The PDK used here is ASAP7 with modified .lib files: the timing, capacitance and power values were changed, while the .lef, .gds and wire RC files are unchanged. All results below are for the modified .lib, and differ from what the original PDK gives.

==> src/rtl/proc_pkg.sv <==
// Shared definitions for the single-bus processor control unit:
// opcodes, step encoding and instruction-register field positions.
package proc_pkg;

    typedef enum logic [1:0] {
        T0 = 2'd0,
        T1 = 2'd1,
        T2 = 2'd2,
        T3 = 2'd3
    } state_t;

    localparam logic [2:0] OP_MV  = 3'b000;
    localparam logic [2:0] OP_MVI = 3'b001;
    localparam logic [2:0] OP_ADD = 3'b010;
    localparam logic [2:0] OP_SUB = 3'b011;

    localparam int IR_W  = 9;
    localparam int OP_HI = 8;
    localparam int OP_LO = 6;
    localparam int RX_HI = 5;
    localparam int RX_LO = 3;
    localparam int RY_HI = 2;
    localparam int RY_LO = 0;

endpackage

==> src/rtl/dec3to8.sv <==
// 3-to-8 one-hot decoder with enable; all-zero output when disabled.
module dec3to8 (
    input  logic [2:0] sel_i,
    input  logic       en_i,
    output logic [7:0] y_o
);

    always_comb begin
        y_o = '0;
        if (en_i) begin
            y_o[sel_i] = 1'b1;
        end
    end

endmodule

==> src/rtl/proc_control.sv <==
// Step sequencer (T0..T3) for the 16-bit single-bus processor: fetches a
// 9-bit instruction from din and emits bus selects and load enables.
module proc_control
    import proc_pkg::*;
#(
    parameter int DATA_W = 16,
    parameter int N_REGS = 8
) (
    input  logic              clock,
    input  logic              resetn,
    input  logic              run,
    input  logic [DATA_W-1:0] din,
    output logic [IR_W-1:0]   ir,
    output logic [N_REGS-1:0] r_out,
    output logic              dinout,
    output logic              g_out,
    output logic [N_REGS-1:0] r_in,
    output logic              a_in,
    output logic              g_in,
    output logic              alu_sub,
    output logic              done
);

    state_t          state_q, state_d;
    logic [IR_W-1:0] ir_q, ir_d;

    logic [2:0] op, rx, ry;
    logic [2:0] rout_sel;
    logic       rout_en;
    logic       rin_en;

    // Only the top nine bits of din form an instruction.
    logic unused_din;
    assign unused_din = ^din[DATA_W-IR_W-1:0];

    assign op = ir_q[OP_HI:OP_LO];
    assign rx = ir_q[RX_HI:RX_LO];
    assign ry = ir_q[RY_HI:RY_LO];
    assign ir = ir_q;

    always_ff @(posedge clock or negedge resetn) begin
        if (!resetn) begin
            state_q <= T0;
            ir_q    <= '0;
        end else begin
            state_q <= state_d;
            ir_q    <= ir_d;
        end
    end

    always_comb begin
        state_d  = state_q;
        ir_d     = ir_q;
        rout_en  = 1'b0;
        rout_sel = ry;
        rin_en   = 1'b0;
        dinout   = 1'b0;
        g_out    = 1'b0;
        a_in     = 1'b0;
        g_in     = 1'b0;
        alu_sub  = 1'b0;
        done     = 1'b0;

        case (state_q)
            T0: begin
                dinout = 1'b1;
                if (run) begin
                    ir_d    = din[DATA_W-1 -: IR_W];
                    state_d = T1;
                end
            end
            T1: begin
                case (op)
                    OP_MV: begin
                        rout_en = 1'b1;
                        rin_en  = 1'b1;
                        done    = 1'b1;
                        state_d = T0;
                    end
                    OP_MVI: begin
                        dinout  = 1'b1;
                        rin_en  = 1'b1;
                        done    = 1'b1;
                        state_d = T0;
                    end
                    OP_ADD, OP_SUB: begin
                        rout_en  = 1'b1;
                        rout_sel = rx;
                        a_in     = 1'b1;
                        state_d  = T2;
                    end
                    default: begin
                        // Reserved opcodes retire as a nop; din keeps the bus driven.
                        dinout  = 1'b1;
                        done    = 1'b1;
                        state_d = T0;
                    end
                endcase
            end
            T2: begin
                rout_en = 1'b1;
                g_in    = 1'b1;
                alu_sub = (op == OP_SUB);
                state_d = T3;
            end
            T3: begin
                g_out   = 1'b1;
                rin_en  = 1'b1;
                done    = 1'b1;
                state_d = T0;
            end
            default: begin
                dinout  = 1'b1;
                state_d = T0;
            end
        endcase
    end

    dec3to8 u_dec_rout (
        .sel_i (rout_sel),
        .en_i  (rout_en),
        .y_o   (r_out)
    );

    dec3to8 u_dec_rin (
        .sel_i (rx),
        .en_i  (rin_en),
        .y_o   (r_in)
    );

endmodule
==> config.mk <==
export PLATFORM = asap7
export DESIGN_NAME = proc_control
export DESIGN_NICKNAME = d
export VERILOG_FILES = /design/src/rtl/proc_pkg.sv /design/src/rtl/dec3to8.sv /design/src/rtl/proc_control.sv
export SDC_FILE = /design/constraint.sdc
export NUM_CORES = 1
export LEC_CHECK = 0
export BC_NLDM_LIB_FILES = /design/modified/asap7sc7p5t_AO_RVT_FF_nldm_211120.lib /design/modified/asap7sc7p5t_INVBUF_RVT_FF_nldm_220122.lib /design/modified/asap7sc7p5t_OA_RVT_FF_nldm_211120.lib /design/modified/asap7sc7p5t_SIMPLE_RVT_FF_nldm_211120.lib /design/modified/asap7sc7p5t_SEQ_RVT_FF_nldm_220123.lib
export BUFFER_PORTS_ARGS = -buffer_cell BUFx4_ASAP7_75t_R
export CAP_MARGIN = 30
export CORE_ASPECT_RATIO = 1.5
export CORE_MARGIN = 2
export CORE_UTILIZATION = 49
export CORNER = BC
export DETAILED_ROUTE_END_ITERATION = 12
export PLACE_DENSITY = 0.85
export SLEW_MARGIN = 20
export SYNTH_ARGS = -nofsm -noshare
export SYNTH_HDL_FRONTEND = slang
export SYNTH_SLANG_ARGS = --single-unit
export TNS_END_PERCENT = 30
==> constraint.sdc <==
# times in ps, capacitances in fF
create_clock -name clock -period 450 [get_ports clock]
set_input_delay 67.5 -clock clock [delete_from_list [all_inputs] [get_ports clock]]
set_output_delay 67.5 -clock clock [all_outputs]
set_load 3 [all_outputs]
==> asap7_excerpts/config.mk <==
# Some lines of asap7/config.mk
# The design's config.mk overrides what is set with ?=.
export DONT_USE_CELLS          = *x1p*_ASAP7* *xp*_ASAP7*
export DONT_USE_CELLS          += SDF* ICG*
export PLACE_DENSITY ?= 0.60
export MIN_ROUTING_LAYER       ?= M2
export MIN_CLK_ROUTING_LAYER   ?= M4
export MAX_ROUTING_LAYER       ?= M7
==> asap7_excerpts/tech.lef <==
# Some lines of asap7/lef/asap7_tech_1x_201209.lef
LAYER M1
  TYPE ROUTING ;
  DIRECTION VERTICAL ;
  PITCH 0.036 ;
  WIDTH 0.018 ;
END M1
LAYER M2
  TYPE ROUTING ;
  DIRECTION HORIZONTAL ;
  WIDTH 0.018 ;
  PITCH 0.045 0.036 ;
END M2
LAYER M3
  TYPE ROUTING ;
  DIRECTION VERTICAL ;
  PITCH 0.036 ;
  WIDTH 0.018 ;
END M3
LAYER M4
  TYPE ROUTING ;
  DIRECTION HORIZONTAL ;
  PITCH 0.048 ;
  WIDTH 0.024 ;
END M4
LAYER M5
  TYPE ROUTING ;
  DIRECTION VERTICAL ;
  PITCH 0.048 ;
  WIDTH 0.024 ;
END M5
LAYER M6
  TYPE ROUTING ;
  DIRECTION HORIZONTAL ;
  PITCH 0.064 ;
  WIDTH 0.032 ;
END M6
LAYER M7
  TYPE ROUTING ;
  DIRECTION VERTICAL ;
  PITCH 0.064 ;
  WIDTH 0.032 ;
  TYPE ROUTING ;
  DIRECTION VERTICAL ;
END M7
# Some lines of asap7/lef/asap7sc7p5t_28_R_1x_220121a.lef
SITE asap7sc7p5t
  CLASS CORE ;
  SIZE 0.054 BY 0.270 ;
END asap7sc7p5t
==> asap7_excerpts/setRC.tcl <==
# Some lines of asap7/setRC.tcl
# Resistance in kohm and capacitance in fF, per um of wire. Final timing uses extracted values instead.
set_layer_rc -layer M2 -resistance 4.62311E-02 -capacitance 1.84542E-01
set_layer_rc -layer M3 -resistance 3.63251E-02 -capacitance 1.53955E-01
set_layer_rc -layer M4 -resistance 2.03083E-02 -capacitance 1.89434E-01
set_layer_rc -layer M5 -resistance 1.93005E-02 -capacitance 1.71593E-01
set_layer_rc -layer M6 -resistance 1.18619E-02 -capacitance 1.76146E-01
set_layer_rc -layer M7 -resistance 1.25311E-02 -capacitance 1.47030E-01
set_wire_rc -signal -resistance 3.23151E-02 -capacitance 1.73323E-01
set_wire_rc -clock -resistance 5.13971E-02 -capacitance 1.44549E-01
==> asap7_excerpts/modified/cells.lib <==
/* modified .lib (not the original values) */
/* Excerpt of the modified library that the flow read. It holds, for a selection of cell families,
   the type with the most instances after synthesis (run 1). It also covers part of the worst setup
   path after synthesis (run 1). Some of that path's arcs have their delay table, with only the
   index points near the path's slews and loads. Further tables are examples, with their first few
   index points only. Units and nominal conditions, the same in each file, are given once.
   Everything else is left out. */
/* /design/modified/asap7sc7p5t_AO_RVT_FF_nldm_211120.lib (modified) */
library (asap7sc7p5t_AO_RVT_FF_nldm_211120) {
  delay_model : table_lookup;
  capacitive_load_unit (1,ff);
  leakage_power_unit : "1pW";
  time_unit : "1ps";
  voltage_unit : "1V";
  nom_voltage : 0.77;
  lu_table_template (delay_template_7x7_x1) {
    variable_1 : input_net_transition;
    variable_2 : total_output_net_capacitance;
  }
  cell (AO21x1_ASAP7_75t_R) {
    area : 0.08748;
    leakage_power () {
      value : 152.548;
    }
    pin (Y) {
      direction : output;
      function : "(A1 * A2) + (B)";
      max_capacitance : 46.08;
    }
    pin (A1) {
      direction : input;
      capacitance : 0.527007;
      rise_capacitance : 0.527007;
      fall_capacitance : 0.519857;
    }
    pin (A2) {
      direction : input;
      capacitance : 0.539047;
      rise_capacitance : 0.539047;
      fall_capacitance : 0.538901;
    }
    pin (B) {
      direction : input;
      capacitance : 0.539294;
      rise_capacitance : 0.532795;
      fall_capacitance : 0.539294;
    }
  }
  cell (AOI21x1_ASAP7_75t_R) {
    area : 0.11664;
    pin (Y) {
      direction : output;
      function : "(!A1 * !B) + (!A2 * !B)";
      max_capacitance : 23.04;
      timing () {
        related_pin : "A2";
        timing_sense : negative_unate;
        timing_type : combinational;
        cell_rise (delay_template_7x7_x1) {
          index_1 ("10, 20");
          index_2 ("1.44, 2.88, 5.76");
          values ( \
            "18.5533, 24.9878, 37.7035", \
            "22.2113, 29.1674, 42.0088" \
          );
        }
      }
    }
    pin (A1) {
      direction : input;
      capacitance : 1.05382;
      rise_capacitance : 1.03979;
      fall_capacitance : 1.05382;
    }
    pin (A2) {
      direction : input;
      capacitance : 0.926304;
      rise_capacitance : 0.925514;
      fall_capacitance : 0.926304;
    }
    pin (B) {
      direction : input;
      capacitance : 1.05538;
      rise_capacitance : 1.05538;
      fall_capacitance : 1.05326;
    }
  }
}
/* /design/modified/asap7sc7p5t_INVBUF_RVT_FF_nldm_220122.lib (modified) */
library (asap7sc7p5t_INVBUF_RVT_FF_nldm_211120) {
  lu_table_template (delay_template_7x7_x1) {
    variable_1 : input_net_transition;
    variable_2 : total_output_net_capacitance;
  }
  cell (BUFx6f_ASAP7_75t_R) {
    area : 0.1458;
    leakage_power () {
      value : 232.228;
    }
    pin (Y) {
      direction : output;
      function : "A";
      max_capacitance : 184.32;
      timing () {
        related_pin : "A";
        timing_sense : positive_unate;
        timing_type : combinational;
        cell_fall (delay_template_7x7_x1) {
          index_1 ("10, 20, 40");
          index_2 ("2.88, 5.76, 11.52");
          values ( \
            "20.0477, 22.4762, 26.6175", \
            "24.6609, 27.1271, 31.1925", \
            "31.2821, 33.885, 38.139" \
          );
        }
      }
    }
    pin (A) {
      direction : input;
      capacitance : 1.25317;
      rise_capacitance : 1.25317;
      fall_capacitance : 1.24984;
    }
  }
  cell (INVx1_ASAP7_75t_R) {
    area : 0.04374;
    leakage_power () {
      value : 43.0534;
    }
    pin (Y) {
      direction : output;
      function : "!A";
      max_capacitance : 46.08;
    }
    pin (A) {
      direction : input;
      capacitance : 0.499113;
      rise_capacitance : 0.499085;
      fall_capacitance : 0.499113;
    }
  }
  cell (INVx5_ASAP7_75t_R) {
    area : 0.10206;
    pin (Y) {
      direction : output;
      function : "!A";
      max_capacitance : 184.32;
      timing () {
        related_pin : "A";
        timing_sense : negative_unate;
        timing_type : combinational;
        cell_fall (delay_template_7x7_x1) {
          index_1 ("80, 160");
          index_2 ("2.88, 5.76, 11.52");
          values ( \
            "12.3379, 17.6485, 25.8874", \
            "14.6131, 21.7345, 32.7349" \
          );
        }
      }
    }
    pin (A) {
      direction : input;
      capacitance : 2.35675;
      rise_capacitance : 2.35675;
      fall_capacitance : 2.35215;
    }
  }
}
/* /design/modified/asap7sc7p5t_OA_RVT_FF_nldm_211120.lib (modified) */
library (asap7sc7p5t_OA_RVT_FF_nldm_211120) {
  lu_table_template (delay_template_7x7_x1) {
    variable_1 : input_net_transition;
    variable_2 : total_output_net_capacitance;
  }
  cell (OA21x2_ASAP7_75t_R) {
    area : 0.10206;
    leakage_power () {
      value : 165.75;
    }
    pin (Y) {
      direction : output;
      function : "(A1 * B) + (A2 * B)";
      max_capacitance : 92.16;
      timing () {
        related_pin : "A1";
        timing_sense : positive_unate;
        timing_type : combinational;
        cell_rise (delay_template_7x7_x1) {
          index_1 ("5, 10");
          index_2 ("1.44, 2.88");
          values ( \
            "20.0407, 23.2833", \
            "21.9133, 25.1567" \
          );
        }
      }
    }
    pin (A1) {
      direction : input;
      capacitance : 0.482318;
      rise_capacitance : 0.475894;
      fall_capacitance : 0.482318;
    }
    pin (A2) {
      direction : input;
      capacitance : 0.505822;
      rise_capacitance : 0.505822;
      fall_capacitance : 0.505768;
    }
    pin (B) {
      direction : input;
      capacitance : 0.49633;
      rise_capacitance : 0.49633;
      fall_capacitance : 0.490817;
    }
  }
}
/* /design/modified/asap7sc7p5t_SIMPLE_RVT_FF_nldm_211120.lib (modified) */
library (asap7sc7p5t_SIMPLE_RVT_FF_nldm_250407) {
  lu_table_template (delay_template_7x7) {
    variable_1 : input_net_transition;
    variable_2 : total_output_net_capacitance;
  }
  power_lut_template (power_template_7x7) {
    variable_1 : input_transition_time;
    variable_2 : total_output_net_capacitance;
  }
  cell (AND4x2_ASAP7_75t_R) {
    area : 0.11664;
    cell_leakage_power : 70.1481;
    leakage_power () {
      value : 70.1481;
    }
    pin (Y) {
      direction : output;
      function : "(A * B * C * D)";
      max_capacitance : 92.16;
      timing () {
        related_pin : "A";
        timing_sense : positive_unate;
        timing_type : combinational;
        cell_rise (delay_template_7x7) {
          index_1 ("20, 40");
          index_2 ("1.44, 2.88, 5.76");
          values ( \
            "45.6312, 51.0203, 59.7924", \
            "53.6243, 59.0923, 67.9326" \
          );
        }
      }
      internal_power () {
        related_pin : "D";
        rise_power (power_template_7x7) {
          index_1 ("5, 10, 20");
          index_2 ("1.44, 2.88");
          values ( \
            "0.640215, 0.642372", \
            "0.630914, 0.633514", \
            "0.620247, 0.622448" \
          );
        }
      }
    }
    pin (A) {
      direction : input;
      capacitance : 0.459794;
      rise_capacitance : 0.459038;
      fall_capacitance : 0.459794;
    }
    pin (B) {
      direction : input;
      capacitance : 0.429549;
      rise_capacitance : 0.429549;
      fall_capacitance : 0.421901;
    }
    pin (C) {
      direction : input;
      capacitance : 0.427957;
      rise_capacitance : 0.427957;
      fall_capacitance : 0.420061;
    }
    pin (D) {
      direction : input;
      capacitance : 0.440369;
      rise_capacitance : 0.440369;
      fall_capacitance : 0.43181;
    }
  }
  cell (NAND2x1_ASAP7_75t_R) {
    area : 0.08748;
    cell_leakage_power : 130.711;
    leakage_power () {
      value : 130.711;
    }
    pin (Y) {
      direction : output;
      function : "(!A) + (!B)";
      max_capacitance : 46.08;
      timing () {
        related_pin : "A";
        timing_sense : negative_unate;
        timing_type : combinational;
        cell_rise (delay_template_7x7) {
          index_1 ("5, 10");
          index_2 ("0.72, 1.44");
          values ( \
            "11.1671, 14.0504", \
            "13.5273, 16.4278" \
          );
        }
      }
    }
    pin (A) {
      direction : input;
      capacitance : 1.14372;
      rise_capacitance : 1.14372;
      fall_capacitance : 1.10803;
    }
    pin (B) {
      direction : input;
      capacitance : 1.14538;
      rise_capacitance : 1.14368;
      fall_capacitance : 1.14538;
    }
  }
  cell (NOR2x1_ASAP7_75t_R) {
    area : 0.08748;
    cell_leakage_power : 61.4697;
    leakage_power () {
      value : 61.4697;
    }
    pin (Y) {
      direction : output;
      function : "(!A * !B)";
      max_capacitance : 46.08;
      timing () {
        related_pin : "A";
        timing_sense : negative_unate;
        timing_type : combinational;
        cell_rise (delay_template_7x7) {
          index_1 ("5, 10");
          index_2 ("0.72, 1.44");
          values ( \
            "7.68816, 9.82867", \
            "9.06912, 11.278" \
          );
        }
      }
      internal_power () {
        related_pin : "B";
        rise_power (power_template_7x7) {
          index_1 ("5, 10");
          index_2 ("0.72, 1.44");
          values ( \
            "0.611916, 0.626057", \
            "0.596193, 0.607921" \
          );
        }
      }
    }
    pin (A) {
      direction : input;
      capacitance : 1.10033;
      rise_capacitance : 1.06328;
      fall_capacitance : 1.10033;
    }
    pin (B) {
      direction : input;
      capacitance : 1.11523;
      rise_capacitance : 1.11523;
      fall_capacitance : 1.11325;
    }
  }
  cell (OR4x1_ASAP7_75t_R) {
    area : 0.10206;
    cell_leakage_power : 81.2652;
    leakage_power () {
      value : 81.2652;
    }
    pin (Y) {
      direction : output;
      function : "(A) + (B) + (C) + (D)";
      max_capacitance : 46.08;
      timing () {
        related_pin : "D";
        timing_sense : positive_unate;
        timing_type : combinational;
        cell_fall (delay_template_7x7) {
          index_1 ("20, 40");
          index_2 ("0.72, 1.44");
          values ( \
            "35.2788, 38.9409", \
            "38.2971, 42.0369" \
          );
        }
      }
    }
    pin (A) {
      direction : input;
      capacitance : 0.492698;
      rise_capacitance : 0.492698;
      fall_capacitance : 0.491535;
    }
    pin (B) {
      direction : input;
      capacitance : 0.460234;
      rise_capacitance : 0.451608;
      fall_capacitance : 0.460234;
    }
    pin (C) {
      direction : input;
      capacitance : 0.459251;
      rise_capacitance : 0.44975;
      fall_capacitance : 0.459251;
    }
    pin (D) {
      direction : input;
      capacitance : 0.472832;
      rise_capacitance : 0.462503;
      fall_capacitance : 0.472832;
    }
  }
  cell (TIEHIx1_ASAP7_75t_R) {
    area : 0.04374;
    cell_leakage_power : 1.45294;
    leakage_power () {
      value : 1.45294;
    }
    pin (H) {
      direction : output;
      function : "1";
    }
  }
}
/* /design/modified/asap7sc7p5t_SEQ_RVT_FF_nldm_220123.lib (modified) */
library (asap7sc7p5t_SEQ_RVT_FF_nldm_220123) {
  lu_table_template (delay_template_7x7) {
    variable_1 : input_net_transition;
    variable_2 : total_output_net_capacitance;
  }
  power_lut_template (passive_power_template_7x1) {
    variable_1 : input_transition_time;
  }
  cell (DFFASRHQNx1_ASAP7_75t_R) {
    area : 0.37908;
    leakage_power () {
      value : 192.578;
    }
    pin (QN) {
      direction : output;
      function : "IQN";
      max_capacitance : 46.08;
      timing () {
        related_pin : "CLK";
        timing_sense : non_unate;
        timing_type : rising_edge;
        cell_rise (delay_template_7x7) {
          index_1 ("5, 10, 20");
          index_2 ("2.88, 5.76, 11.52");
          values ( \
            "86.128, 104.129, 134.75", \
            "88.9701, 106.967, 137.657", \
            "94.0064, 112.009, 142.688" \
          );
        }
      }
    }
    pin (CLK) {
      direction : input;
      capacitance : 0.417616;
      rise_capacitance : 0.417616;
      fall_capacitance : 0.417455;
      internal_power () {
        when : "(!D * !RESETN * !SETN * !QN)";
        rise_power (passive_power_template_7x1) {
          index_1 ("5, 10");
          values ( \
            "0.297705, 0.293397" \
          );
        }
      }
    }
    pin (D) {
      direction : input;
      capacitance : 0.517446;
      rise_capacitance : 0.517446;
      fall_capacitance : 0.515024;
    }
    pin (RESETN) {
      direction : input;
      capacitance : 0.666414;
      rise_capacitance : 0.666414;
      fall_capacitance : 0.664251;
    }
    pin (SETN) {
      direction : input;
      capacitance : 0.966502;
      rise_capacitance : 0.964551;
      fall_capacitance : 0.966502;
    }
    ff (IQN,IQNN) {
      clear : "!SETN";
      clocked_on : "CLK";
      next_state : "!D";
      preset : "!RESETN";
    }
  }
}
(results with the modified .lib)
-- After elaboration in Yosys (flattened, before gate mapping)
Cells that the tools add are included.
- input bits: 19
- register bits: 11
- output and inout bits: 31
- reductions and logical operators: 8
- magnitude comparators: 4
- multiplexer cells: 24
- equality and inequality tests: 7
- operators by type and width (kind ; count):
    2-to-1 mux 8 bit ; 2
    2-to-1 mux 1 bit ; 11
    less-than comparator 3 x 4 -> 1 bit, second input constant ; 2
    case mux 1 bit (2 select lines) ; 4
    case mux 2 bit (4 select lines) ; 1
    demux 1 bit (select 3 bit) ; 2
    equality test 3 x 2 -> 1 bit, second input constant ; 2
    >= comparator 3 x 1 -> 1 bit, second input constant ; 2
    2-to-1 mux 3 bit ; 2
    equality test 2 bit, second input constant ; 2
    2-to-1 mux 2 bit ; 2
    OR reduction 2 bit ; 2
    equality test 3 x 1 -> 1 bit, second input constant ; 1
    zero test 3 bit ; 1
    OR reduction 3 bit ; 1
    equality test 2 x 1 -> 1 bit, second input constant ; 1
    logical AND 1 bit ; 2
    zero test 2 bit ; 1
    != test 2 bit, second input constant ; 1
    AND reduction 2 bit ; 1

-- Depth between registers and ports, before layout
Gate-level depths: netlist (run 1).
- word-level depth: 9
- mapped depth: 6

-- Cells and area by module
Synthesis (run 1) repeated with hierarchy kept, for this count alone.
- cell total of the unflattened synthesis: 92
- area total of the unflattened synthesis: 11.416 um^2
- modules (own cells, without submodules) (module ; instances ; cells an instance ; area an instance (um^2)):
    proc_control ; 1 ; 68 ; 9.112
    dec3to8 ; 2 ; 12 ; 1.152

-- Worst setup path after synthesis (run 1)
No wires, ideal clock.
- path type: register to output
- start point: reg ir_q[8] (netlist: ir[8])
- end point: out r_out[1]
- slack: 117.2 ps
- arrival: 265.3 ps
- stages on the path, launching flop included: 6
- cells stage by stage: DFFASRHQNx1 -> INVx5 -> OR4x1 -> BUFx6f -> AOI21x1 -> AND4x2
- word-level cells in the longest chain between the ends: 9
- elaborated cells on any way between the ends: 15
- those cells by class: 2 x order compare; 2 x eq/ne; 7 x mux; 4 x reduce/logical
- ends and longest elaborated chain (item ; line ; RTL):
    start: declaration ; proc_control.sv:25 ; logic [IR_W-1:0] ir_q, ir_d;
    start signal: assignment ; proc_control.sv:47 ; ir_q <= ir_d;
    equality test 3 x 2 -> 1 bit ; proc_control.sv:73 ; case (op)
    OR reduction 2 bit ; -- ;
    2-to-1 mux 3 bit ; proc_control.sv:73 ;
    2-to-1 mux 3 bit ; proc_control.sv:64 ; case (state_q)
    less-than comparator 3 x 4 -> 1 bit (implied by the code) / >= comparator 3 x 1 -> 1 bit (equally long branches) ; dec3to8.sv:11 ; y_o[sel_i] = 1'b1;
    logical AND 1 bit (implied by the code) ; dec3to8.sv:11 ;
    2-to-1 mux 1 bit (implied by the code) ; dec3to8.sv:11 ;
    demux 1 bit (select 3 bit) ; dec3to8.sv:11 ;
    2-to-1 mux 8 bit (*) ; dec3to8.sv:10 ; if (en_i) begin
    end: declaration ; proc_control.sv:14 ; output logic [N_REGS-1:0] r_out,
Mark *: on every way between the ends. The rest lies on a longest branch, timed or not.

-- Worst setup path in the final report (run 1)
- start point: reg state_q[1]
- end point: out r_out[7]
- word-level cells in the longest chain between the ends: 7
- elaborated cells on any way between the ends: 10
- those cells by class: 2 x order compare; 2 x eq/ne; 5 x mux; 1 x reduce/logical
- ends and longest elaborated chain (item ; line ; RTL):
    start: declaration ; proc_control.sv:24 ; state_t state_q, state_d;
    start signal: assignment ; proc_control.sv:46 ; state_q <= state_d;
    equality test 2 x 1 -> 1 bit ; proc_control.sv:64 ;
    2-to-1 mux 3 bit ; proc_control.sv:64 ;
    less-than comparator 3 x 4 -> 1 bit (implied by the code) / >= comparator 3 x 1 -> 1 bit (equally long branches) ; dec3to8.sv:11 ;
    logical AND 1 bit (implied by the code) ; dec3to8.sv:11 ;
    2-to-1 mux 1 bit (implied by the code) ; dec3to8.sv:11 ;
    demux 1 bit (select 3 bit) ; dec3to8.sv:11 ;
    2-to-1 mux 8 bit (*) ; dec3to8.sv:10 ;
Marked as above.

-- The excerpt's cells in the synthesized netlist (run 1)
- cells by type (cell ; count ; area of all instances (um^2)):
    NOR2x1 ; 14 ; 1.225
    DFFASRHQNx1 ; 11 ; 4.170
    AO21x1 ; 10 ; 0.875
    AND4x2 ; 9 ; 1.050
    INVx1 ; 9 ; 0.394
    AOI21x1 ; 3 ; 0.350
    BUFx6f ; 2 ; 0.292
    OA21x2 ; 2 ; 0.204
    NAND2x1 ; 2 ; 0.175
    INVx5 ; 1 ; 0.102
    OR4x1 ; 1 ; 0.102
    TIEHIx1 ; 1 ; 0.044
    other types (10) ; 26 ; 2.916
    all cells ; 91 ; 11.897

-- Cell delays on the worst setup path before layout (run 1)
No wires, ideal clock.
- path type: register to output
- launch clock arrival: 0.0 ps
- arc by arc (cell ; timing arc ; edge in and out ; slew at the input (ps) ; load (fF) ; cell delay (ps)):
    DFFASRHQNx1 ; CLK to QN ; rise to rise ; 0.0 ; 6.88 ; 107.2
    INVx5 ; A to Y ; rise to fall ; 93.3 ; 3.96 ; 14.8
    OR4x1 ; D to Y ; fall to fall ; 22.6 ; 1.25 ; 38.4
    BUFx6f ; A to Y ; fall to fall ; 17.3 ; 4.90 ; 25.2
    AOI21x1 ; A2 to Y ; fall to rise ; 11.8 ; 1.84 ; 21.0
    AND4x2 ; A to Y ; rise to rise ; 38.2 ; 3.00 ; 58.7
- arrival: 265.3 ps
- required time: 382.5 ps
- slack: 117.2 ps

(results with the modified .lib)
==> qor.yml, run 1 <==
status:
  outcome: "finished clean"
layout:
  mostFrequentLayoutCells: "BUFx4 (42), NOR2x1 (14), DFFASRHQNx1 (11), TIEHIx1 (11)"
  utilization: 0.781
  drive_above_1_share: 0.504
  antennaDiodeCount: 0
  area_growth_pct: 46.8
  fin_nets: 161
  nFillCells: 127
  final_common_cell: "BUFx4"
detailed_routing:
  dr_total_vias: 996
  drcViolationCount: 0
  ant_nets: 0
  drtIter0Drc: 24
  wl_per_cell_um: 1.59
  first_pass_iters: 4
  viasPerCell: 5.44
  wirelength_um: 291
timing:
  final.setup.tns_ps: 0
  tightest_slew_ps: 178
  fin_ws_ps: 25.4
  rsz0062_at_grt: "false"
  setup_viol: 0
  fmax_mhz: 2360
  period_share: 0.943
  holdWs_ps: 8.82
  hold_viol: 0
  fin_crit_ps: 425
  drv_slew: 0
  fin_skew_ps: 1.92
  relSlewSlack: 0.443
die:
  io_pins: 50
  die-area_um2: 80.5
  core_um2: 22.4
  floorplan.initialDensity: 0.532
  die_w_um: 8.02
  rows: 21
  fp.dieH_um: 10.0
critical_path:
  max_stage_delay_ps: 119
  ff2ff_setup_slack_ps: 135
  critical_path_depth: 5
  rr_startpoint: "state_q[1]"
  required_ps: 383
  slowest_stage: "DFFASRHQNx1"
  crit_chain: "INVx2 > OR4x1 > AOI21x1 > AND4x2 > BUFx4"
  rr_endpoint: "ir[5]"
  cp-start-kind: "register"
  critical_path_class: "reg -> out"
  cpLargestDelayFamily: "flip-flops"
  arrival_ps: 357
  crit_path_end_kind: "output port"
  cp_max_fo: 9
  worst_r2r_path_depth: 2
  path_buf_inv: 2
power:
  p_sw_frac: 0.432
  leakage_uw: 0.0101
  max-vdd-ir-drop_v: 0.00503
  p_total_uw: 303
  cellPowerDensity_nw_per_um2: 17300
  seqPwrFrac: 0.293
  p_switching_uw: 131
  p_clk_frac: 0.071
  power_frac_comb: 0.636
  internal_power_uw: 172
synthesis:
  seq_area_frac_synth: 0.350
  synth_ff_type: "DFFASRHQNx1"
  syn_area_um2: 11.9
  ys_ff_latch: 11
  ys_warn_count: 1
  syn_inst: 91
  postSynthAreaPerCell_um2: 0.131
  async_reset_ff_frac: 1.00
  ys_types: 22
global_route:
  grt_pass1_wl_um: 473
  grt_pass1_vias: 989
  grt_util_all_layers: 0.0454
  overflow: 0
  grt_max_degree: 19
run:
  cap_violations: 0
clocking:
  cts_setup_buffers: 0
  cts_hold_buf: 0
  cts.path.max_buffers: 2
  cts_max_level: 1
  post_cts_resized: 0
  cts-root-buf: "BUFx2"
  insertion_delay_ps: 44
  cts.sinks: 11
  cts_tree: "built"
  cts_buffers: 3
  clk_pin_slew_ps: 19
placement:
  io_buffers: 42
  gp_congestion: 0.502
  place_hpwl_um: 262
  place_ws_ps: 79.3
worst_hold_path:
  hold_class: "in -> async"
cells by family (layout without fill, tap and decap cells):
logic type | count (synthesis) | after routing | synth area share
compound gates | 20 | 20 | 0.164
buf+inv | 19 | 59 | 0.113
flops | 11 | 11 | 0.350
other cells | 1 | 11 | 0.00368
simple gates | 40 | 40 | 0.369
synthesized netlist by cell type (2+ instances only):
cell type | count | area (um2)
NOR2x1 | 14 | 1.22
DFFASRHQNx1 | 11 | 4.17
AO21x1 | 10 | 0.875
AND4x2 | 9 | 1.05
INVx1 | 9 | 0.394
AND3x1 | 8 | 0.700
AO21x2 | 4 | 0.408
AND2x2 | 3 | 0.262
AND5x2 | 3 | 0.875
AOI21x1 | 3 | 0.350
BUFx2 | 2 | 0.146
BUFx6f | 2 | 0.292
INVx2 | 2 | 0.117
NAND2x1 | 2 | 0.175
OA21x2 | 2 | 0.204
cell type report:
cell class / count / area, um2 / share of cell area
clock buffers: 3 / 0.219 / 0.0125
clock inverters: 1 / 0.0437 / 0.00250
inverters: 13 / 0.700 / 0.0401
well taps: 42 / 1.22 / 0.0701
flip-flops and latches: 11 / 4.17 / 0.239
tie cells: 11 / 0.481 / 0.0275
multi-input cells: 60 / 6.34 / 0.363
repair buffers: 42 / 4.29 / 0.245
power by group through the flow:
stage / combinational, uW / clock [uW] / sequential [uW]
floorplan: 140 / 0 / 77.1
global placement: 192 / 0 / 88.9
detailed placement: 194 / 0 / 89.6
CTS: 194 / 21.6 / 88.7
global route: 201 / 23.0 / 91.1
finish: 193 / 21.4 / 88.7
layer usage:
| metal | routed length, um | GRT usage | part of all wire | vias up |
|---|---|---|---|---|
| M1 | - | - | - | 399 |
| M2 | 88 | 0.0730 | 0.30 | 512 |
| M3 | 150 | 0.0972 | 0.52 | 58 |
| M4 | 23 | 0.0223 | 0.079 | 27 |
| M5 | 27 | 0.0296 | 0.093 | 0 |
| M6 | 0 | 0 | 0 | 0 |
| M7 | 0 | 0 | 0 | - |
state kept, by name (all words and copies together), names as in the netlist:
name / cells
ir: 9
state_q: 2
worst max-delay path by stage:
| stage | startpoint | end |
|---|---|---|
| finish | state_q[1] | r_out[7] |
| global route | state_q[1] | r_out[7] |
| CTS | state_q[1] | r_out[5] |
| detailed placement | state_q[1] | r_out[5] |
| global placement | state_q[1] | r_out[5] |
| floorplan | ir[8] | r_out[1] |
metrics by stage:
stage | area [um2] | cells
after floorplan | 12.3 | 101
after global placement | 17.2 | 179
after detailed placement | 17.2 | 179
after CTS | 17.5 | 183
after global routing | 17.5 | 183
final | 17.5 | 183
Note: power is estimated with default switching activity, not from simulation.
==> inputs of run 2 (changes only) <==
- ABC_AREA: unset -> 1
- CORE_UTILIZATION: 49 -> 51
- PLACE_DENSITY: 0.85 -> 0.86
(results with the modified .lib)
==> run 2 against run 1 <==
  * Non-clock buffer count did not move
  * Total power up 11%
  * Via count rose by 3.7%
  * Sequential cell count is the same
  * Worst setup slack worse by 9.3 ps
  * Sequential share of layout area fell by 1.9 points
==> qor.yml, run 2 <==
synthesis:
  ys_ff_latch: 11  # unchanged
  ys_warn_count: 1  # unchanged
  async_reset_ff_frac: 1.00  # unchanged
  syn_inst: 109  # was 91
  synth_area_leaders: "DFFASRHQNx1 (31%), NOR2x1 (18%), NAND2x1 (11%), OA21x2 (6.9%), NOR3x1 (4.8%)"  # was DFFASRHQNx1 (35%), NOR2x1 (10%), AND4x2 (8.8%), AND5x2 (7.4%), AO21x1 (7.4%)
  synth_ff_type: "DFFASRHQNx1"  # unchanged
  postSynthAreaPerCell_um2: 0.122  # was 0.131 um2
  yosys.area.top_type_share: 0.314  # was 0.350
  yosys.area.top_type: "DFFASRHQNx1"  # unchanged
  yosysMostFrequentCell: "NOR2x1"  # unchanged
  synth_common_cells: "NOR2x1 (27), NAND2x1 (16), DFFASRHQNx1 (11), INVx1 (11), OA21x2 (9)"  # was NOR2x1 (14), DFFASRHQNx1 (11), AO21x1 (10)
  ys_types: 21  # was 22
  seq_area_frac_synth: 0.314  # was 0.350
  syn_area_um2: 13.3  # was 11.9 um2
clocking:
  insertion_delay_ps: 44  # about the same
  post_cts_resized: 0  # unchanged
  cts.path.max_buffers: 2  # unchanged
  cts-root-buf: "BUFx2"  # unchanged
  cts_max_level: 1  # unchanged
  clk_pin_slew_ps: 20  # was 19 ps
  cts_tree: "built"  # unchanged
  cts.sinks: 11  # unchanged
  cts_hold_buf: 0  # unchanged
  cts_setup_buffers: 0  # unchanged
  cts_buffers: 3  # unchanged
critical_path:
  ff2ff_setup_slack_ps: 149  # was 135 ps
  cp_max_fo: 6  # was 9
  path_buf_inv: 2  # unchanged
  max_stage_delay_ps: 124  # was 119 ps
  slowest_stage: "DFFASRHQNx1"  # unchanged
  critical_path_depth: 7  # was 5
  crit_chain: "NAND2x2 > NOR2x2 > INVx4 > NOR2x1 > OAI21x1 > NOR2x1 > BUFx4"  # was INVx2 > OR4x1 > AOI21x1 > AND4x2 > BUFx4
  worst_r2r_path_depth: 4  # was 2
  cpLargestDelayFamily: "flip-flops"  # unchanged
  required_ps: 383  # about the same
  crit_path_end_kind: "output port"  # unchanged
  cp-start-kind: "register"  # unchanged
  worst_path_most_repeated_cell: "NOR2x1"
  arrival_ps: 366  # was 357 ps
  critical_path_class: "reg -> out"  # unchanged
die:
  floorplan.initialDensity: 0.544  # was 0.532
  rows: 22  # was 21
  fp.dieH_um: 10.2  # was 10.0 um
  die-area_um2: 83.6  # was 80.5 um2
  io_pins: 50  # unchanged
  die_w_um: 8.16  # was 8.02 um
  core_um2: 24.4  # was 22.4 um2
timing:
  relSlewSlack: 0.573  # was 0.443
  final.setup.tns_ps: 0  # unchanged
  setup_viol: 0  # unchanged
  hold_viol: 0  # unchanged
  drv_slew: 0  # unchanged
  fin_crit_ps: 434  # was 425 ps
  fin_skew_ps: 1.34  # was 1.92 ps
  period_share: 0.964  # was 0.943
  fmax_mhz: 2310  # was 2360 MHz
  fin_ws_ps: 16.2  # was 25.4 ps
  tightest_slew_ps: 137  # was 178 ps
  rsz0062_at_grt: "false"  # unchanged
detailed_routing:
  first_pass_iters: 2  # was 4
  viasPerCell: 5.06  # was 5.44
  drcViolationCount: 0  # unchanged
  ant_nets: 0  # unchanged
  dr_total_vias: 1033  # was 996
  drtIter0Drc: 22  # was 24
  wl_per_cell_um: 1.47  # was 1.59 um
  wirelength_um: 300  # was 291 um
status:
  outcome: "finished clean"  # unchanged
placement:
  place_hpwl_um: 284  # was 262 um
  place_ws_ps: 68.2  # was 79.3 ps
  io_buffers: 42  # unchanged
  gp_congestion: 0.518  # was 0.502
layout:
  regArea_um2: 4.17  # unchanged
  multi_input_area_um2: 7.60  # was 6.34 um2
  nFillCells: 139  # was 127
  drive_above_1_share: 0.394  # was 0.504
  area_growth_pct: 43.1  # was 46.8%
  final_common_cell: "BUFx4"  # unchanged
  largest_register_ffs: 9  # unchanged
  mostFrequentLayoutCells: "BUFx4 (42), NOR2x1 (27), NAND2x1 (16)"  # was BUFx4 (42), NOR2x1 (14), DFFASRHQNx1 (11), TIEHIx1 (11)
  antennaDiodeCount: 0  # unchanged
  fin_nets: 180  # was 161
global_route:
  grt_pass1_vias: 1094  # was 989
  grt_max_degree: 19  # unchanged
  overflow: 0  # unchanged
  grt_util_all_layers: 0.0452  # was 0.0454
  grt_pass1_wl_um: 491  # was 473 um
power:
  max-vdd-ir-drop_v: 0.00786  # was 0.00503 V
  leakage_uw: 0.0124  # was 0.0101 uW
  cellPowerDensity_nw_per_um2: 17700  # was 17,300 nW/um2
worst_hold_path:
  hold_class: "in -> async"  # unchanged
run:
  cap_violations: 0  # unchanged
-- run 2: changes by cell type in the layout (fill, tap and decap cells not counted), moves of 4 or more --
cell     before  now
NAND2x1       2   16
NOR2x1       14   27
AND4x2        9    0
AND3x1        8    1
AO21x1       10    3
OA21x2        2    9
AO21x2        4    0
NOR3x1        0    4
OAI21x1       0    4
OAI22x1       0    4
-- run 2: per-stage QoR --
stage / hold slack (ps) / cells / util / instance area [um2] / power [uW]
3_5_place_dp: 70.4 / 200 / 0.768 / 18.7 / 318
4_1_cts: 8.63 / 204 / 0.779 / 19.0 / 339
6_report: 8.47 / 204 / 0.779 / 19.0 / 336
2_1_floorplan: 36.1 / 119 / - / 13.7 / 252
5_1_grt: 7.43 / 204 / 0.779 / 19.0 / 350
3_3_place_gp: 70.7 / 200 / 0.768 / 18.7 / 315
-- run 2: worst paths after layout --
check / startpoint / end
worst max-delay path: state_q[1] / r_out[5]
worst min-delay path: resetn / ir[2]
worst max register to register: state_q[1] / ir[2]
worst min register to register: ir[2] / ir[2]
max in group asynchronous: resetn / ir[8]
min in group clock: din[9] / ir[2]
-- run 2: report_power, final --
group	leakage (uW)	switching [uW]	internal, uW	total, uW
registers	0.00134	29.9	55.4	85.3
logic	0.0109	123	106	229
clock network	0.000138	10.6	11.3	21.8
total	0.0124	163	173	336
-- run 2: logic make-up after synthesis --
family,synth area share
other cells,0.00330
compound gates,0.195
simple gates,0.378
flops,0.314
buf+inv,0.110
-- run 2: layer usage --
layer  vias to the layer above  wire length [um]  part of all wire  track usage
M5                           0                18             0.060       0.0156
M4                          25                24             0.080       0.0224
M1                         427                 -                 -            -
M3                          59               161              0.54        0.110
M6                           0                 0                 0            0
M7                           -                 0                 0            0
M2                         522                96              0.32       0.0695
-- run 2: cell type report --
type                       instances  share of cell area
timing repair buffer              42               0.226
tap                               44              0.0676
clock inverter                     1             0.00230
clock buffer                       3              0.0115
sequential                        11               0.220
inverter                          17              0.0476
tie                               11              0.0253
multi-input combinational         75               0.400
==> inputs of run 3 (changes only) <==
- CTS_BUF_LIST: unset -> BUFx16f_ASAP7_75t_R
(results with the modified .lib)
==> run 3 against run 2 <==
  * Die area stayed put
  * Non-clock buffer count stayed put
  * Highest routed layer unchanged
  * Sequential cell count stayed put
  * Sequential power is 0.9% higher
  * Hold slack better by 8.4 ps
  * Critical path depth stayed put
  * Routed wire length is 4.3% higher
  * Clock power grew to 4.1 times the previous value
==> qor.yml, run 3 (same netlist as run 2, synthesis figures left out) <==
placement:
  place_hpwl_um: 284  # unchanged
  gp_congestion: 0.518  # unchanged
  io_buffers: 42  # unchanged
  place_ws_ps: 68.2  # unchanged
global_route:
  grt_max_degree: 19  # unchanged
  grt_util_all_layers: 0.0478  # was 0.0452
  grt_pass1_vias: 1088  # was 1,094
  overflow: 0  # unchanged
  grt_pass1_wl_um: 509  # was 491 um
power:
  max-vdd-ir-drop_v: 0.00875  # was 0.00786 V
  p_sw_frac: 0.418  # was 0.486
  internal_power_uw: 235  # was 173 uW
  p_total_uw: 404  # was 336 uW
  leakage_uw: 0.0131  # was 0.0124 uW
  seqPwrFrac: 0.213  # was 0.254
  power_frac_comb: 0.568  # was 0.681
  p_switching_uw: 169  # was 163 uW
  p_clk_frac: 0.219  # was 0.065
  cellPowerDensity_nw_per_um2: 20500  # was 17,700 nW/um2
timing:
  fin_crit_ps: 426  # was 434 ps
  tightest_slew_ps: 141  # was 137 ps
  relSlewSlack: 0.558  # was 0.573
  setup_viol: 0  # unchanged
  final.setup.tns_ps: 0  # unchanged
  fin_ws_ps: 24.1  # was 16.2 ps
  fin_skew_ps: 1.01  # was 1.34 ps
  holdWs_ps: 16.9  # was 8.47 ps
  drv_slew: 0  # unchanged
  rsz0062_at_grt: "false"  # unchanged
  period_share: 0.946  # was 0.964
  hold_viol: 0  # unchanged
  fmax_mhz: 2350  # was 2310 MHz
critical_path:
  required_ps: 383  # about the same
  arrival_ps: 358  # was 366 ps
  crit_path_end_kind: "output port"  # unchanged
  rr_startpoint: "state_q[1]"  # unchanged
  cp_max_fo: 6  # unchanged
  worst_r2r_path_depth: 4  # unchanged
  cp-start-kind: "register"  # unchanged
  ff2ff_setup_slack_ps: 145  # was 149 ps
  critical_path_class: "reg -> out"  # unchanged
  rr_endpoint: "ir[8]"  # was ir[2]
detailed_routing:
  wirelength_um: 313  # was 300 um
  viasPerCell: 5.09  # was 5.06
  dr_total_vias: 1038  # was 1,033
  drtIter0Drc: 35  # was 22
  drcViolationCount: 0  # unchanged
  ant_nets: 0  # unchanged
  first_pass_iters: 3  # was 2
  wl_per_cell_um: 1.53  # was 1.47 um
layout:
  mostFrequentLayoutCells: "BUFx4 (42), NOR2x1 (27), NAND2x1 (16)"  # unchanged
  area_growth_pct: 48.7  # was 43.1%
  multi_input_area_um2: 7.60  # unchanged
  fin_nets: 180  # unchanged
  drive_above_1_share: 0.394  # unchanged
  regArea_um2: 4.17  # unchanged
  nFillCells: 129  # was 139
  antennaDiodeCount: 0  # unchanged
  largest_register_ffs: 9  # unchanged
  utilization: 0.809  # was 0.779
  final_common_cell: "BUFx4"  # unchanged
die:
  floorplan.initialDensity: 0.544  # unchanged
  die_w_um: 8.16  # unchanged
  core_um2: 24.4  # unchanged
  io_pins: 50  # unchanged
  rows: 22  # unchanged
  fp.dieH_um: 10.2  # unchanged
  die-area_um2: 83.6  # unchanged
clocking:
  cts_buffers: 3  # unchanged
  cts_max_level: 1  # unchanged
  clk_pin_slew_ps: 9  # was 20 ps
  cts.path.max_buffers: 2  # unchanged
  cts_hold_buf: 0  # unchanged
  cts-root-buf: "BUFx16f"  # was BUFx2
  cts.sinks: 11  # unchanged
  cts_tree: "built"  # unchanged
  insertion_delay_ps: 41  # was 44 ps
  post_cts_resized: 0  # unchanged
  cts_setup_buffers: 0  # unchanged
worst_hold_path:
  hold_class: "in -> async"  # unchanged
status:
  outcome: "finished clean"  # unchanged
run:
  cap_violations: 0  # unchanged
run 3: cell types whose count changed in the layout (fill, tap and decap cells not counted):
cell     before  now
BUFx2         3    0
BUFx16f       0    3
run 3: layout make-up:
type	count	share of cell area
clock inverters	1	0.00222
repair buffers	42	0.217
tie cells	11	0.0244
multi-input cells	75	0.385
clock buffers	3	0.0488
well taps	44	0.0650
flip-flops and latches	11	0.211
inverters	17	0.0458
run 3: critical path, stage by stage, from the launching register on:
cell         delay, ps
DFFASRHQNx1        118
NAND2x2             61
NOR2x2              32
INVx4               15
NOR2x1              10
OAI21x1             28
NOR2x1              16
BUFx4               35
run 3: worst max-delay path by stage:
| stage | startpoint | to |
|---|---|---|
| 4_1_cts | state_q[1] | r_out[5] |
| 5_1_grt | state_q[1] | r_out[7] |
| 2_1_floorplan | ir[7] | r_out[1] |
| 3_3_place_gp | state_q[1] | r_out[5] |
| 6_report | state_q[1] | r_out[5] |
| 3_5_place_dp | state_q[1] | r_out[5] |
run 3: metal layers:
metal,wire length (um),global-route usage,vias up
M1,-,-,427
M2,95,0.0738,521
M3,169,0.114,64
M4,29,0.0234,26
M5,19,0.0201,0
M6,0,0,0
M7,0,0,-
run 3: metrics by stage:
stage                     area [um2]  cells
final                           19.7    204
after global routing            19.7    204
after CTS                       19.7    204
after detailed placement        18.7    200
after global placement          18.7    200
after floorplan                 13.7    119
run 3: power groups by stage:
stage | sequential, uW | clock (uW) | combinational, uW
6_report | 86.1 | 88.4 | 230
4_1_cts | 86.1 | 88.8 | 233
2_1_floorplan | 74.3 | 0 | 177
3_5_place_dp | 86.5 | 0 | 231
3_3_place_gp | 86.0 | 0 | 229
5_1_grt | 88.0 | 90.4 | 240
